$ cat config.mk
export PLATFORM = ihp-sg13g2
export DESIGN_NAME = serial_adder
export DESIGN_NICKNAME = d
export VERILOG_FILES = /design/src/rtl/serial_adder_pkg.sv /design/src/rtl/full_adder.sv /design/src/rtl/serial_adder.sv
export SDC_FILE = /design/constraint.sdc
export NUM_CORES = 1
export LEC_CHECK = 0
export ABC_AREA = 1
export BUFFER_PORTS_ARGS = -buffer_cell sg13g2_buf_2
export CORE_UTILIZATION = 55
export DETAILED_ROUTE_END_ITERATION = 8
export PLACE_DENSITY = 0.87
export SETUP_SLACK_MARGIN = 0.5
export SYNTH_ARGS = -nofsm -noshare
export SYNTH_HDL_FRONTEND = slang
export SYNTH_SLANG_ARGS = --single-unit
$ cat constraint.sdc
create_clock -name clk -period 1.7 [get_ports clk]
set_clock_uncertainty 0.15 [all_clocks]
set_input_delay 0.085 -clock clk [delete_from_list [all_inputs] [get_ports clk]]
set_output_delay 0.085 -clock clk [all_outputs]
set_load 0.02 [all_outputs]
$ cat src/rtl/serial_adder_pkg.sv
// Shared types and defaults for the bit-serial adder.
// The optional overflow output is enabled by SERIAL_ADDER_OVERFLOW_EN.
package serial_adder_pkg;

    typedef enum logic [1:0] {
        IDLE  = 2'd0,
        SHIFT = 2'd1,
        DONE  = 2'd2
    } state_t;

    localparam int DEFAULT_WIDTH = 8;

endpackage

$ cat src/rtl/full_adder.sv
// Combinational one-bit full adder built from two half-adder stages and an OR.
module full_adder (
    input  logic a,
    input  logic b,
    input  logic cin,
    output logic sum,
    output logic carry
);

    logic ha0_sum;
    logic ha0_carry;
    logic ha1_carry;

    // First half adder combines the operand bits, second folds in the carry.
    assign ha0_sum   = a ^ b;
    assign ha0_carry = a & b;
    assign sum       = ha0_sum ^ cin;
    assign ha1_carry = ha0_sum & cin;
    assign carry     = ha0_carry | ha1_carry;

endmodule

$ cat src/rtl/serial_adder.sv
// Bit-serial adder: one operand bit per clock, LSB first, through a single full-adder cell.
// Define SERIAL_ADDER_OVERFLOW_EN to add the signed-overflow output ovf.
module serial_adder
    import serial_adder_pkg::*;
#(
    parameter int WIDTH = DEFAULT_WIDTH
) (
    input  logic             clk,
    input  logic             rst_n,
    input  logic             start,
    input  logic [WIDTH-1:0] a,
    input  logic [WIDTH-1:0] b,
    input  logic             cin,
    output logic             busy,
    output logic             done,
    output logic [WIDTH-1:0] sum,
`ifdef SERIAL_ADDER_OVERFLOW_EN
    output logic             ovf,
`endif
    output logic             cout
);

    localparam int CW = $clog2(WIDTH);

    state_t           state_reg;
    state_t           state_next;
    logic [WIDTH-1:0] a_sh_reg;
    logic [WIDTH-1:0] b_sh_reg;
    logic [WIDTH-1:0] s_sh_reg;
    logic [WIDTH-1:0] s_sh_next;
    logic [CW-1:0]    cnt_reg;
    logic             carry_reg;
    logic [WIDTH-1:0] sum_reg;
    logic             cout_reg;
    logic             fa_sum;
    logic             fa_carry;
    logic             last_bit;

    full_adder u_cell (
        .a     (a_sh_reg[0]),
        .b     (b_sh_reg[0]),
        .cin   (carry_reg),
        .sum   (fa_sum),
        .carry (fa_carry)
    );

    assign s_sh_next = {fa_sum, s_sh_reg[WIDTH-1:1]};
    assign last_bit  = (cnt_reg == CW'(WIDTH - 1));

    always_ff @(posedge clk or negedge rst_n) begin
        if (!rst_n) begin
            state_reg <= IDLE;
        end else begin
            state_reg <= state_next;
        end
    end

    always_comb begin
        state_next = state_reg;
        case (state_reg)
            IDLE:    if (start) state_next = SHIFT;
            SHIFT:   if (last_bit) state_next = DONE;
            DONE:    state_next = IDLE;
            default: state_next = IDLE;
        endcase
    end

    // Datapath: operands load on accept, shift during SHIFT, results commit on the last bit.
    always_ff @(posedge clk or negedge rst_n) begin
        if (!rst_n) begin
            a_sh_reg  <= '0;
            b_sh_reg  <= '0;
            s_sh_reg  <= '0;
            cnt_reg   <= '0;
            carry_reg <= 1'b0;
            sum_reg   <= '0;
            cout_reg  <= 1'b0;
        end else begin
            case (state_reg)
                IDLE: begin
                    if (start) begin
                        a_sh_reg  <= a;
                        b_sh_reg  <= b;
                        carry_reg <= cin;
                        cnt_reg   <= '0;
                    end
                end
                SHIFT: begin
                    a_sh_reg  <= {1'b0, a_sh_reg[WIDTH-1:1]};
                    b_sh_reg  <= {1'b0, b_sh_reg[WIDTH-1:1]};
                    s_sh_reg  <= s_sh_next;
                    carry_reg <= fa_carry;
                    cnt_reg   <= cnt_reg + 1'b1;
                    if (last_bit) begin
                        sum_reg  <= s_sh_next;
                        cout_reg <= fa_carry;
                    end
                end
                default: ;
            endcase
        end
    end

`ifdef SERIAL_ADDER_OVERFLOW_EN
    logic ovf_reg;

    // On the last bit carry_reg is the carry into the MSB.
    always_ff @(posedge clk or negedge rst_n) begin
        if (!rst_n) begin
            ovf_reg <= 1'b0;
        end else if (state_reg == SHIFT && last_bit) begin
            ovf_reg <= carry_reg ^ fa_carry;
        end
    end

    assign ovf = ovf_reg;
`endif

    assign busy = (state_reg != IDLE);
    assign done = (state_reg == DONE);
    assign sum  = sum_reg;
    assign cout = cout_reg;

endmodule
==> run_results.csv, run 1 <==
group,metric,value,unit
die,fp.dieW,111,µm
critical_path,critPathRequiredTime,1640,ps
power,power_density,856,mW/mm²
final_layout,register_area,0.00186,mm²
sta,hold_violations,0,
synth,ys_ff_latch,38,
power,ir_worst_vdd,5.55,mV
clock_network,cts_tree,"done",
clock_network,htreeDepth,3,
final_layout,nets,286,
critical_path,cp.arrival,1100,ps
drt,antenna_left,0,
power,power_switching,955,µW
synth,synth_area,0.00314,mm²
sta,drv_fanout,0,
drt,vias,1482,
grt,grt_pass1_vias,1443,
final_layout,n_fill_cell,218,
status,outcome,"finished clean",
synth,yosys_most_used_dff,"dfrbpq_1",
placement,place_hpwl,3730,µm
sta,slew_violations,0,
die,io_pins,31,
sta,rsz0062_at_grt,"false",
grt,antenna_found_initial,0,
power,power.share.sequential,0.570,
synth,synth_commonest_cells,"38 x dfrbpq_1, 27 x nor2_1, 26 x o21ai_1",
power,intPower,2.43,mW
synth,synth.most_common_cell,"dfrbpq_1",
power,leakage,123,nW
drt,drt-pass1-iter-count,4,
die,initial_core_util,0.584,
final_layout,stdcell_area,0.00396,mm²
grt,grt_start_max_net_pins,9,
synth,synth_area_leader_cell,"dfrbpq_1",
placement,placed_cell_area,0.00343,mm²
die,die_h,111,µm
drt,route.detailed.drc,0,
sta,setup_viol,0,
clock_network,clkLatencyLatePin,220,ps
synth,ys.warnings.count,1,
drt,drt_iter0_markers,119,
sta,slew_headroom,0.906,
sta,fmax,858,MHz
clock_network,cts.clk_slew.worst_paths,40,ps
synth,ys_seq_area_frac,0.593,
critical_path,crit_type,"reg -> reg",
final_layout,diodes,0,
die,placementRows,19,
final_layout,multiInputGateArea,0.00105,mm²
die,core_region_area,0.00538,mm²
sta,setup_ws,534,ps
sta,fin_tns_setup,0,ps
clock_network,root_buffer,"buf_4",
synth,netlist_top_cells_area,"dfrbpq_1 59%, o21ai_1 7.5%, a21oi_1 6.6%",
sta,worst_pin_slew,237,ps
grt,grt_pass1_wl,8730,µm
clock_network,numCtsBuffers,9,
final_layout,syn_to_final_growth,26.0,%
placement,gp_congestion,0.457,
critical_path,crit_fanout,8,
placement,io_buffer_count,30,
clock_network,cts_buffer_depth,2,
drt,routed_wl,5680,µm
final_layout,final_util,0.735,
synth,synth_top_area_frac,0.593,
die,taps,0,
synth,synth_area_per_cell,16.3,µm²
grt,gr-usage-all-layers,0.0664,
sta,fin_crit_sh,0.686,
placement,dp_slack,484,ps
power,comb_power_share,0.313,
drt,detail_route.wl_per_cell,21.3,µm
critical_path,setup.worst_path.end_class,"flip-flop",
hold_path,hold_class,"reg -> reg",
sta,holdWs,145,ps
synth,synth_cell_types,16,
power,clock_power_share,0.117,
sta,period_minus_slack,1170,ps
flow_run,drv_cap,0,
synth,syn-instance-count,192,
final_layout,drive_gt1_frac,0.203,
power,swShare,0.282,
drt,vias_per_cell,5.57,
synth,synth_fp_nets,212,
grt,grt_overflow,0,
clock_network,cts_sinks,38,
die,die-area,0.0122,mm²
critical_path,cp-start-kind,"flip-flop",
## final timing paths
check                             start     endpoint  slack (ps)  depth (start not counted)
max in group asynchronous         rst_n       sum[7]         630                          4
setup / recovery           state_reg[0]  b_sh_reg[1]         530                          6
hold reg to reg                  sum[7]       sum[7]         150                          2
hold / removal                   sum[7]       sum[7]         150                          2
setup reg to reg           state_reg[0]  b_sh_reg[1]         530                          6
min in group asynchronous         rst_n  b_sh_reg[4]         290                          2
## metal layers
| metal | wire length, µm | global-route usage |
|---|---|---|
| Metal2 | 3280 | 0.194 |
| Metal3 | 2140 | 0.0863 |
| Metal4 | 253 | 0 |
| Metal5 | 0 | 0 |
## power by group through the flow
stage,registers [mW],clock network [mW],logic (mW)
2_1_floorplan,1.96,0,0.680
3_3_place_gp,1.93,0,0.925
3_5_place_dp,1.94,0,0.950
4_1_cts,1.93,0.400,0.999
5_1_grt,1.96,0.438,1.20
6_report,1.93,0.395,1.06
## metrics by stage
stage	std cells	power [mW]
2_1_floorplan	192	2.64
3_3_place_gp	231	2.85
3_5_place_dp	231	2.89
4_1_cts	261	3.33
5_1_grt	266	3.60
6_report	266	3.39
## kinds of logic after synthesis
group | Yosys count | synth area share
and+or+nand+nor | 76 | 0.192
DFF | 38 | 0.593
AOI/OAI and AO/OA | 49 | 0.142
buffers and inverters | 29 | 0.0734
## critical path, stage by stage (launching register included)
cell and delay (ps):
dfrbpq_2 220, inv_4 40, nor2_2 150, buf_8 130, buf_2 110, o21ai_1 120
a21oi_1 120
## cells in the final DEF, fill, tap and decap left out, drive strengths merged
master       instances
inv                 22
nor2                29
nor2b                1
dlygate4sd3         19
o21ai               26
nand2b              14
buf                 62
dfrbpq              38
nand2               27
nand3                5
a21oi               23
## area by class of cell
| class | instances | share of cell area |
|---|---|---|
| clock inverter | 2 | 0.00275 |
| sequential | 38 | 0.471 |
| multi-input combinational | 125 | 0.265 |
| clock buffer | 9 | 0.0330 |
| inverter | 20 | 0.0307 |
| timing repair buffer | 72 | 0.198 |
## timing repair
item                                   in CTS  in global routing
endpoints found under the hold margin      22                  0
setup buffers                               0                  5
gates resized for setup                     2                  9
setup endpoints to repair                   8                 21
hold buffers                               19                  0
pin swaps                                   0                  2
Power figures use the tool's default switching activity.
==> inputs of run 2 (changes only) <==
==> constraint.sdc (replaced) <==
create_clock -name clk -period 1.2 [get_ports clk]
set_clock_uncertainty 0.15 [all_clocks]
set_input_delay 0.06 -clock clk [delete_from_list [all_inputs] [get_ports clk]]
set_output_delay 0.06 -clock clk [all_outputs]
set_load 0.02 [all_outputs]
==> run 2 against run 1 <==
Effect of this change: the flow now finishes with violations (negative hold slack); non-clock buffer count up 19; wire length up 40%; clock power is 65% higher; sequential cell count stayed put; die area unchanged; first-iteration DRC count rose by 79%; global-route usage increased by 0.64 points.
==> run_results.csv, run 2 (synthesis gave the netlist of run 1 again) <==
group,metric,value,unit
drt,wl_metal2,4200,µm
critical_path,path_depth,5,
hold_path,holdPathStages,3,
critical_path,cp.arrival,1090,ps
status,violations,"negative hold slack",
grt,grt_pass1_wl,9780,µm
critical_path,setup.worst_path.end_class,"flip-flop",
drt,routed_wl,7940,µm
placement,place_inst,233,
clock_network,numCtsBuffers,9,
grt,top_usage_layer,"Metal2",
critical_path,ff2ff_setup_slack,40,ps
clock_network,cts_buffer_depth,2,
critical_path,crit_fanout,6,
grt,metal4_usage,0.00709,
sta,holdWs,-80.0,ps
clock_network,cts_sinks,38,
drt,detail_route.wl_per_cell,27.4,µm
power,leakage,100,nW
clock_network,htreeDepth,3,
sta,fmax,865,MHz
die,die_h,111,µm
critical_path,rr_startpoint,"cnt_reg[2]",
drt,drt-pass1-iter-count,4,
sta,setup_viol,0,
die,placementRows,19,
clock_network,cts.clk_slew.worst_paths,50,ps
flow_run,drv_cap,0,
power,power_density,1350,mW/mm²
drt,vias,1767,
sta,worst_pin_slew,216,ps
power,power_switching,1.89,mW
drt,antenna_left,0,
grt,metal3_usage,0.0934,
final_layout,stdcell_area,0.00468,mm²
placement,placed_cell_area,0.00354,mm²
final_layout,drive_gt1_frac,0.417,
final_layout,final_common_cell,"buf_2",
placement,io_buffer_count,30,
critical_path,rr_worst_depth,5,
final_layout,syn_to_final_growth,49.0,%
sta,fin_tns_setup,0,ps
critical_path,cp-start-kind,"flip-flop",
critical_path,cp_num_buf_inv,1,
critical_path,crit_path_top_delay_cell,"dfrbpq_1",
power,swShare,0.299,
grt,grt_start_max_net_pins,9,
clock_network,root_buffer,"buf_4",
drt,metal4_length,943,µm
critical_path,cpPeakStageDelay,220,ps
final_layout,stdcell_count,290,
sta,drv_fanout,0,
hold_path,hold_class,"in -> reg",
power,ir_worst_vdd,16.6,mV
sta,fin_crit_sh,0.963,
critical_path,critPathTopFamily,"simple AND/OR/NAND/NOR gates",
sta,period_minus_slack,1160,ps
power,power.share.sequential,0.449,
final_layout,diodes,0,
power,comb_power_share,0.448,
grt,use_metal2,0.207,
critical_path,crit_type,"reg -> reg",
die,taps,0,
critical_path,critPathRequiredTime,1130,ps
die,core_region_area,0.00538,mm²
grt,gr-usage-all-layers,0.0727,
final_layout,nets,305,
placement,place_hpwl,3760,µm
hold_path,hp-start,"b[1]",
sta,slew_headroom,0.914,
die,die-area,0.0122,mm²
die,io_pins,31,
clock_network,cts_tree,"done",
power,intPower,4.42,mW
die,fp.dieW,111,µm
die,initial_core_util,0.584,
drt,wl_metal3,2770,µm
power,clock_power_share,0.103,
status,outcome,"finished with violations",
sta,rsz0062_at_grt,"true",
grt,antenna_found_initial,0,
sta,hold_violations,15,
critical_path,cp_cell_sequence,"nand3_1 > nor2_2 > buf_8 > nand2_2 > o21ai_1",
grt,grt_overflow,0,
final_layout,n_fill_cell,143,
grt,grt_pass1_vias,1565,
final_layout,final_cell_mix,"34 x buf_2, 29 x dfrbpq_1, 29 x buf_1",
clock_network,clkLatencyLatePin,230,ps
hold_path,min_to,"b_sh_reg[1]",
drt,vias_per_cell,6.09,
sta,slew_violations,0,
drt,drt_iter0_markers,213,
placement,gp_congestion,0.455,
critical_path,r2r_end,"sum[0]",
drt,route.detailed.drc,0,
## run 2: cell count changes in the layout (fill, tap and decap cells not counted), sizes merged
| cell | before | now |
|---|---|---|
| dlygate4sd3 | 19 | 6 |
| buf | 62 | 99 |
## run 2: power by group through the flow
stage / logic [mW] / clock network, mW / registers (mW)
CTS: 2.06 / 0.627 / 2.79
floorplan: 1.03 / 0 / 2.79
global placement: 1.41 / 0 / 2.75
global route: 3.02 / 0.710 / 2.87
finish: 2.82 / 0.652 / 2.83
detailed placement: 1.46 / 0 / 2.77
## run 2: worst max-delay path by stage
stage	from	end	slack [ps]
2_1_floorplan	state_reg[0]	sum[6]	210
3_3_place_gp	state_reg[0]	b_sh_reg[6]	100
3_5_place_dp	state_reg[0]	a_sh_reg[5]	70
4_1_cts	state_reg[0]	sum[7]	130
5_1_grt	cnt_reg[1]	sum[0]	-20
6_report	cnt_reg[2]	sum[0]	40
## run 2: layout make-up
cell class              instances  area (µm²)  share of cell area
clock buffers                  14         167              0.0357
clock inverters                 2        10.9             0.00233
multi-input cells             125        1180               0.253
inverters                      20         131              0.0279
flip-flops and latches         38        1880               0.401
repair buffers                 91        1310               0.280
## run 2: per-layer routing
metal / vias to the layer above / part of all wire
Metal1: 832 / -
Metal2: 804 / 0.53
Metal3: 126 / 0.35
Metal4: 5 / 0.12
Metal5: - / 0.0031
## run 2: tightest hold or removal path: stages
cell     delay, ps
buf_2           60
o21ai_1        100
a21oi_1         50
## run 2: timing repair
item	CTS	global route
setup buffers	19	16
endpoints found under the hold margin	23	20
pin swaps	2	13
gates resized for setup	48	35
setup endpoints to repair	49	49
hold buffers	3	3
## run 2: metrics by stage
stage / util / total power, mW / setup slack (ps)
final: 0.870 / 6.31 / 44.6
after global routing: 0.870 / 6.61 / -24.0
after CTS: 0.786 / 5.48 / 132
after detailed placement: 0.658 / 4.23 / 65.4
after global placement: 0.658 / 4.16 / 105
after floorplan: - / 3.82 / 213
==> inputs of run 3 (changes only) <==
--- a/config.mk
+++ b/config.mk
@@ -8,6 +8,7 @@
 export ABC_AREA = 1
 export BUFFER_PORTS_ARGS = -buffer_cell sg13g2_buf_2
 export CORE_UTILIZATION = 55
+export CTS_BUF_LIST = sg13g2_buf_16
 export DETAILED_ROUTE_END_ITERATION = 8
 export PLACE_DENSITY = 0.87
 export SETUP_SLACK_MARGIN = 0.5
==> run 3 against run 2 <==
Effect of this change: the run ends with negative hold slack, negative setup slack unresolved; utilization is 0.17 points higher; final area grew 0.19%; combinational power is 5% lower; critical endpoint is now sum[6]; largest cell class unchanged.
==> run_results.csv, run 3 (synthesis gave the netlist of run 1 again) <==
group,metric,value,unit
grt,grt_overflow,0,
sta,slew_headroom,0.913,
critical_path,crit_fanout,6,
die,initial_core_util,0.584,
final_layout,stdcell_area,0.00469,mm²
grt,grt_pass1_vias,1668,
drt,drt_iter0_markers,346,
placement,io_buffer_count,30,
final_layout,drive_gt1_frac,0.439,
power,power_switching,2.06,mW
drt,vias_per_cell,6.73,
clock_network,cts.hold.buffers_added,2,
hold_path,hold_class,"in -> reg",
critical_path,cp-start-kind,"flip-flop",
power,intPower,5.02,mW
grt,metal3_usage,0.115,
drt,routed_wl,8700,µm
grt,grt_pass1_wl,11200,µm
clock_network,cts.clk_slew.worst_paths,20,ps
sta,hold_violations,9,
placement,place_hpwl,3760,µm
die,core_region_area,0.00538,mm²
power,power_density,1510,mW/mm²
clock_network,numCtsBuffers,9,
final_layout,final_cell_mix,"35 x buf_2, 34 x dfrbpq_1, 26 x o21ai_1",
final_layout,n_fill_cell,138,
power,power.share.sequential,0.402,
die,placementRows,19,
clock_network,htreeDepth,3,
die,die_h,111,µm
power,comb_power_share,0.378,
placement,gp_congestion,0.455,
power,clock_power_share,0.220,
power,leakage,105,nW
sta,drv_fanout,0,
grt,gr-usage-all-layers,0.0847,
sta,rsz0062_at_grt,"true",
drt,route.detailed.drc,0,
flow_run,drv_cap,0,
sta,worst_pin_slew,219,ps
grt,metal4_usage,0.00749,
grt,grt_start_max_net_pins,9,
critical_path,setup.worst_path.end_class,"flip-flop",
grt,use_metal2,0.233,
final_layout,syn_to_final_growth,49.3,%
status,outcome,"finished with violations",
drt,detail_route.wl_per_cell,32.3,µm
sta,setup_ws,-6.38,ps
critical_path,crit_type,"reg -> reg",
final_layout,final_common_cell,"buf_2",
sta,setup_viol,1,
sta,period_minus_slack,1210,ps
critical_path,critPathRequiredTime,1060,ps
die,fp.dieW,111,µm
status,violations,"negative hold slack, negative setup slack",
final_layout,nets,284,
sta,fmax,829,MHz
final_layout,diodes,0,
critical_path,cp.arrival,1070,ps
grt,top_usage_layer,"Metal2",
power,swShare,0.291,
placement,placed_cell_area,0.00354,mm²
grt,antenna_found_initial,0,
clock_network,cts_tree,"done",
die,taps,0,
die,io_pins,31,
power,ir_worst_vdd,14.2,mV
sta,fin_tns_setup,-6.38,ps
drt,drt-pass1-iter-count,4,
clock_network,cts_buffer_depth,2,
clock_network,clkLatencyLatePin,160,ps
clock_network,cts_sinks,38,
die,die-area,0.0122,mm²
clock_network,root_buffer,"buf_16",
sta,holdWs,-14.7,ps
drt,antenna_left,0,
drt,vias,1811,
sta,fin_crit_sh,1.01,
sta,slew_violations,0,
==> run 3: worst paths after layout <==
| kind | slack, ps | endpoint | cells past startpoint | start |
|---|---|---|---|---|
| max | -6 | sum[6] | 6 | cnt_reg[2] |
| min | -10 | a_sh_reg[6] | 3 | a[6] |
| max reg2reg | -6 | sum[6] | 6 | cnt_reg[2] |
| min reg2reg | 140 | s_sh_reg[3] | 2 | s_sh_reg[4] |
| max in group asynchronous | 540 | sum[0] | 3 | rst_n |
| min in group asynchronous | 0 | a_sh_reg[2] | 1 | rst_n |
==> run 3: cell type report <==
| cell class | count | area (µm²) | share of cell area |
|---|---|---|---|
| clock buffer | 9 | 408 | 0.0871 |
| clock inverter | 7 | 38.1 | 0.00813 |
| inverter | 20 | 136 | 0.0290 |
| multi-input combinational | 125 | 1180 | 0.252 |
| sequential | 38 | 1870 | 0.399 |
| timing repair buffer | 70 | 1050 | 0.225 |
==> run 3: critical path, stage by stage, from the launching register on <==
cell      delay [ps]
dfrbpq_1         200
nand3_1          200
nor2_2           180
buf_2            130
buf_8             80
nand2_2           50
o21ai_1           70
==> run 3: power by group through the flow <==
stage	logic, mW	registers, mW	clock network, mW
after floorplan	1.03	2.79	0
after global placement	1.41	2.75	0
after detailed placement	1.46	2.77	0
after CTS	2.16	2.77	1.54
after global routing	2.85	2.88	1.62
final	2.67	2.84	1.56
==> run 3: routing by layer <==
| layer | routed length, µm | share of wire |
|---|---|---|
| Metal2 | 4520 | 0.52 |
| Metal3 | 3190 | 0.37 |
| Metal4 | 996 | 0.11 |
| Metal5 | 0 | 0 |
==> run 3: repair_timing <==
item,4_1_cts,5_1_grt
endpoints found under the setup margin,40,44
pin swaps,10,7
endpoints found under the hold margin,18,6
resized for setup,45,28
setup buffers,14,4
cloned,0,0
==> run 3: metrics by stage <==
stage	total power, mW	cells	worst slack, ps	util
floorplan	3.82	192	213	-
detailed placement	4.23	233	65.4	0.658
global placement	4.16	233	105	0.658
global route	7.35	269	-59.7	0.871
finish	7.08	269	-6.38	0.871
CTS	6.47	265	136	0.832
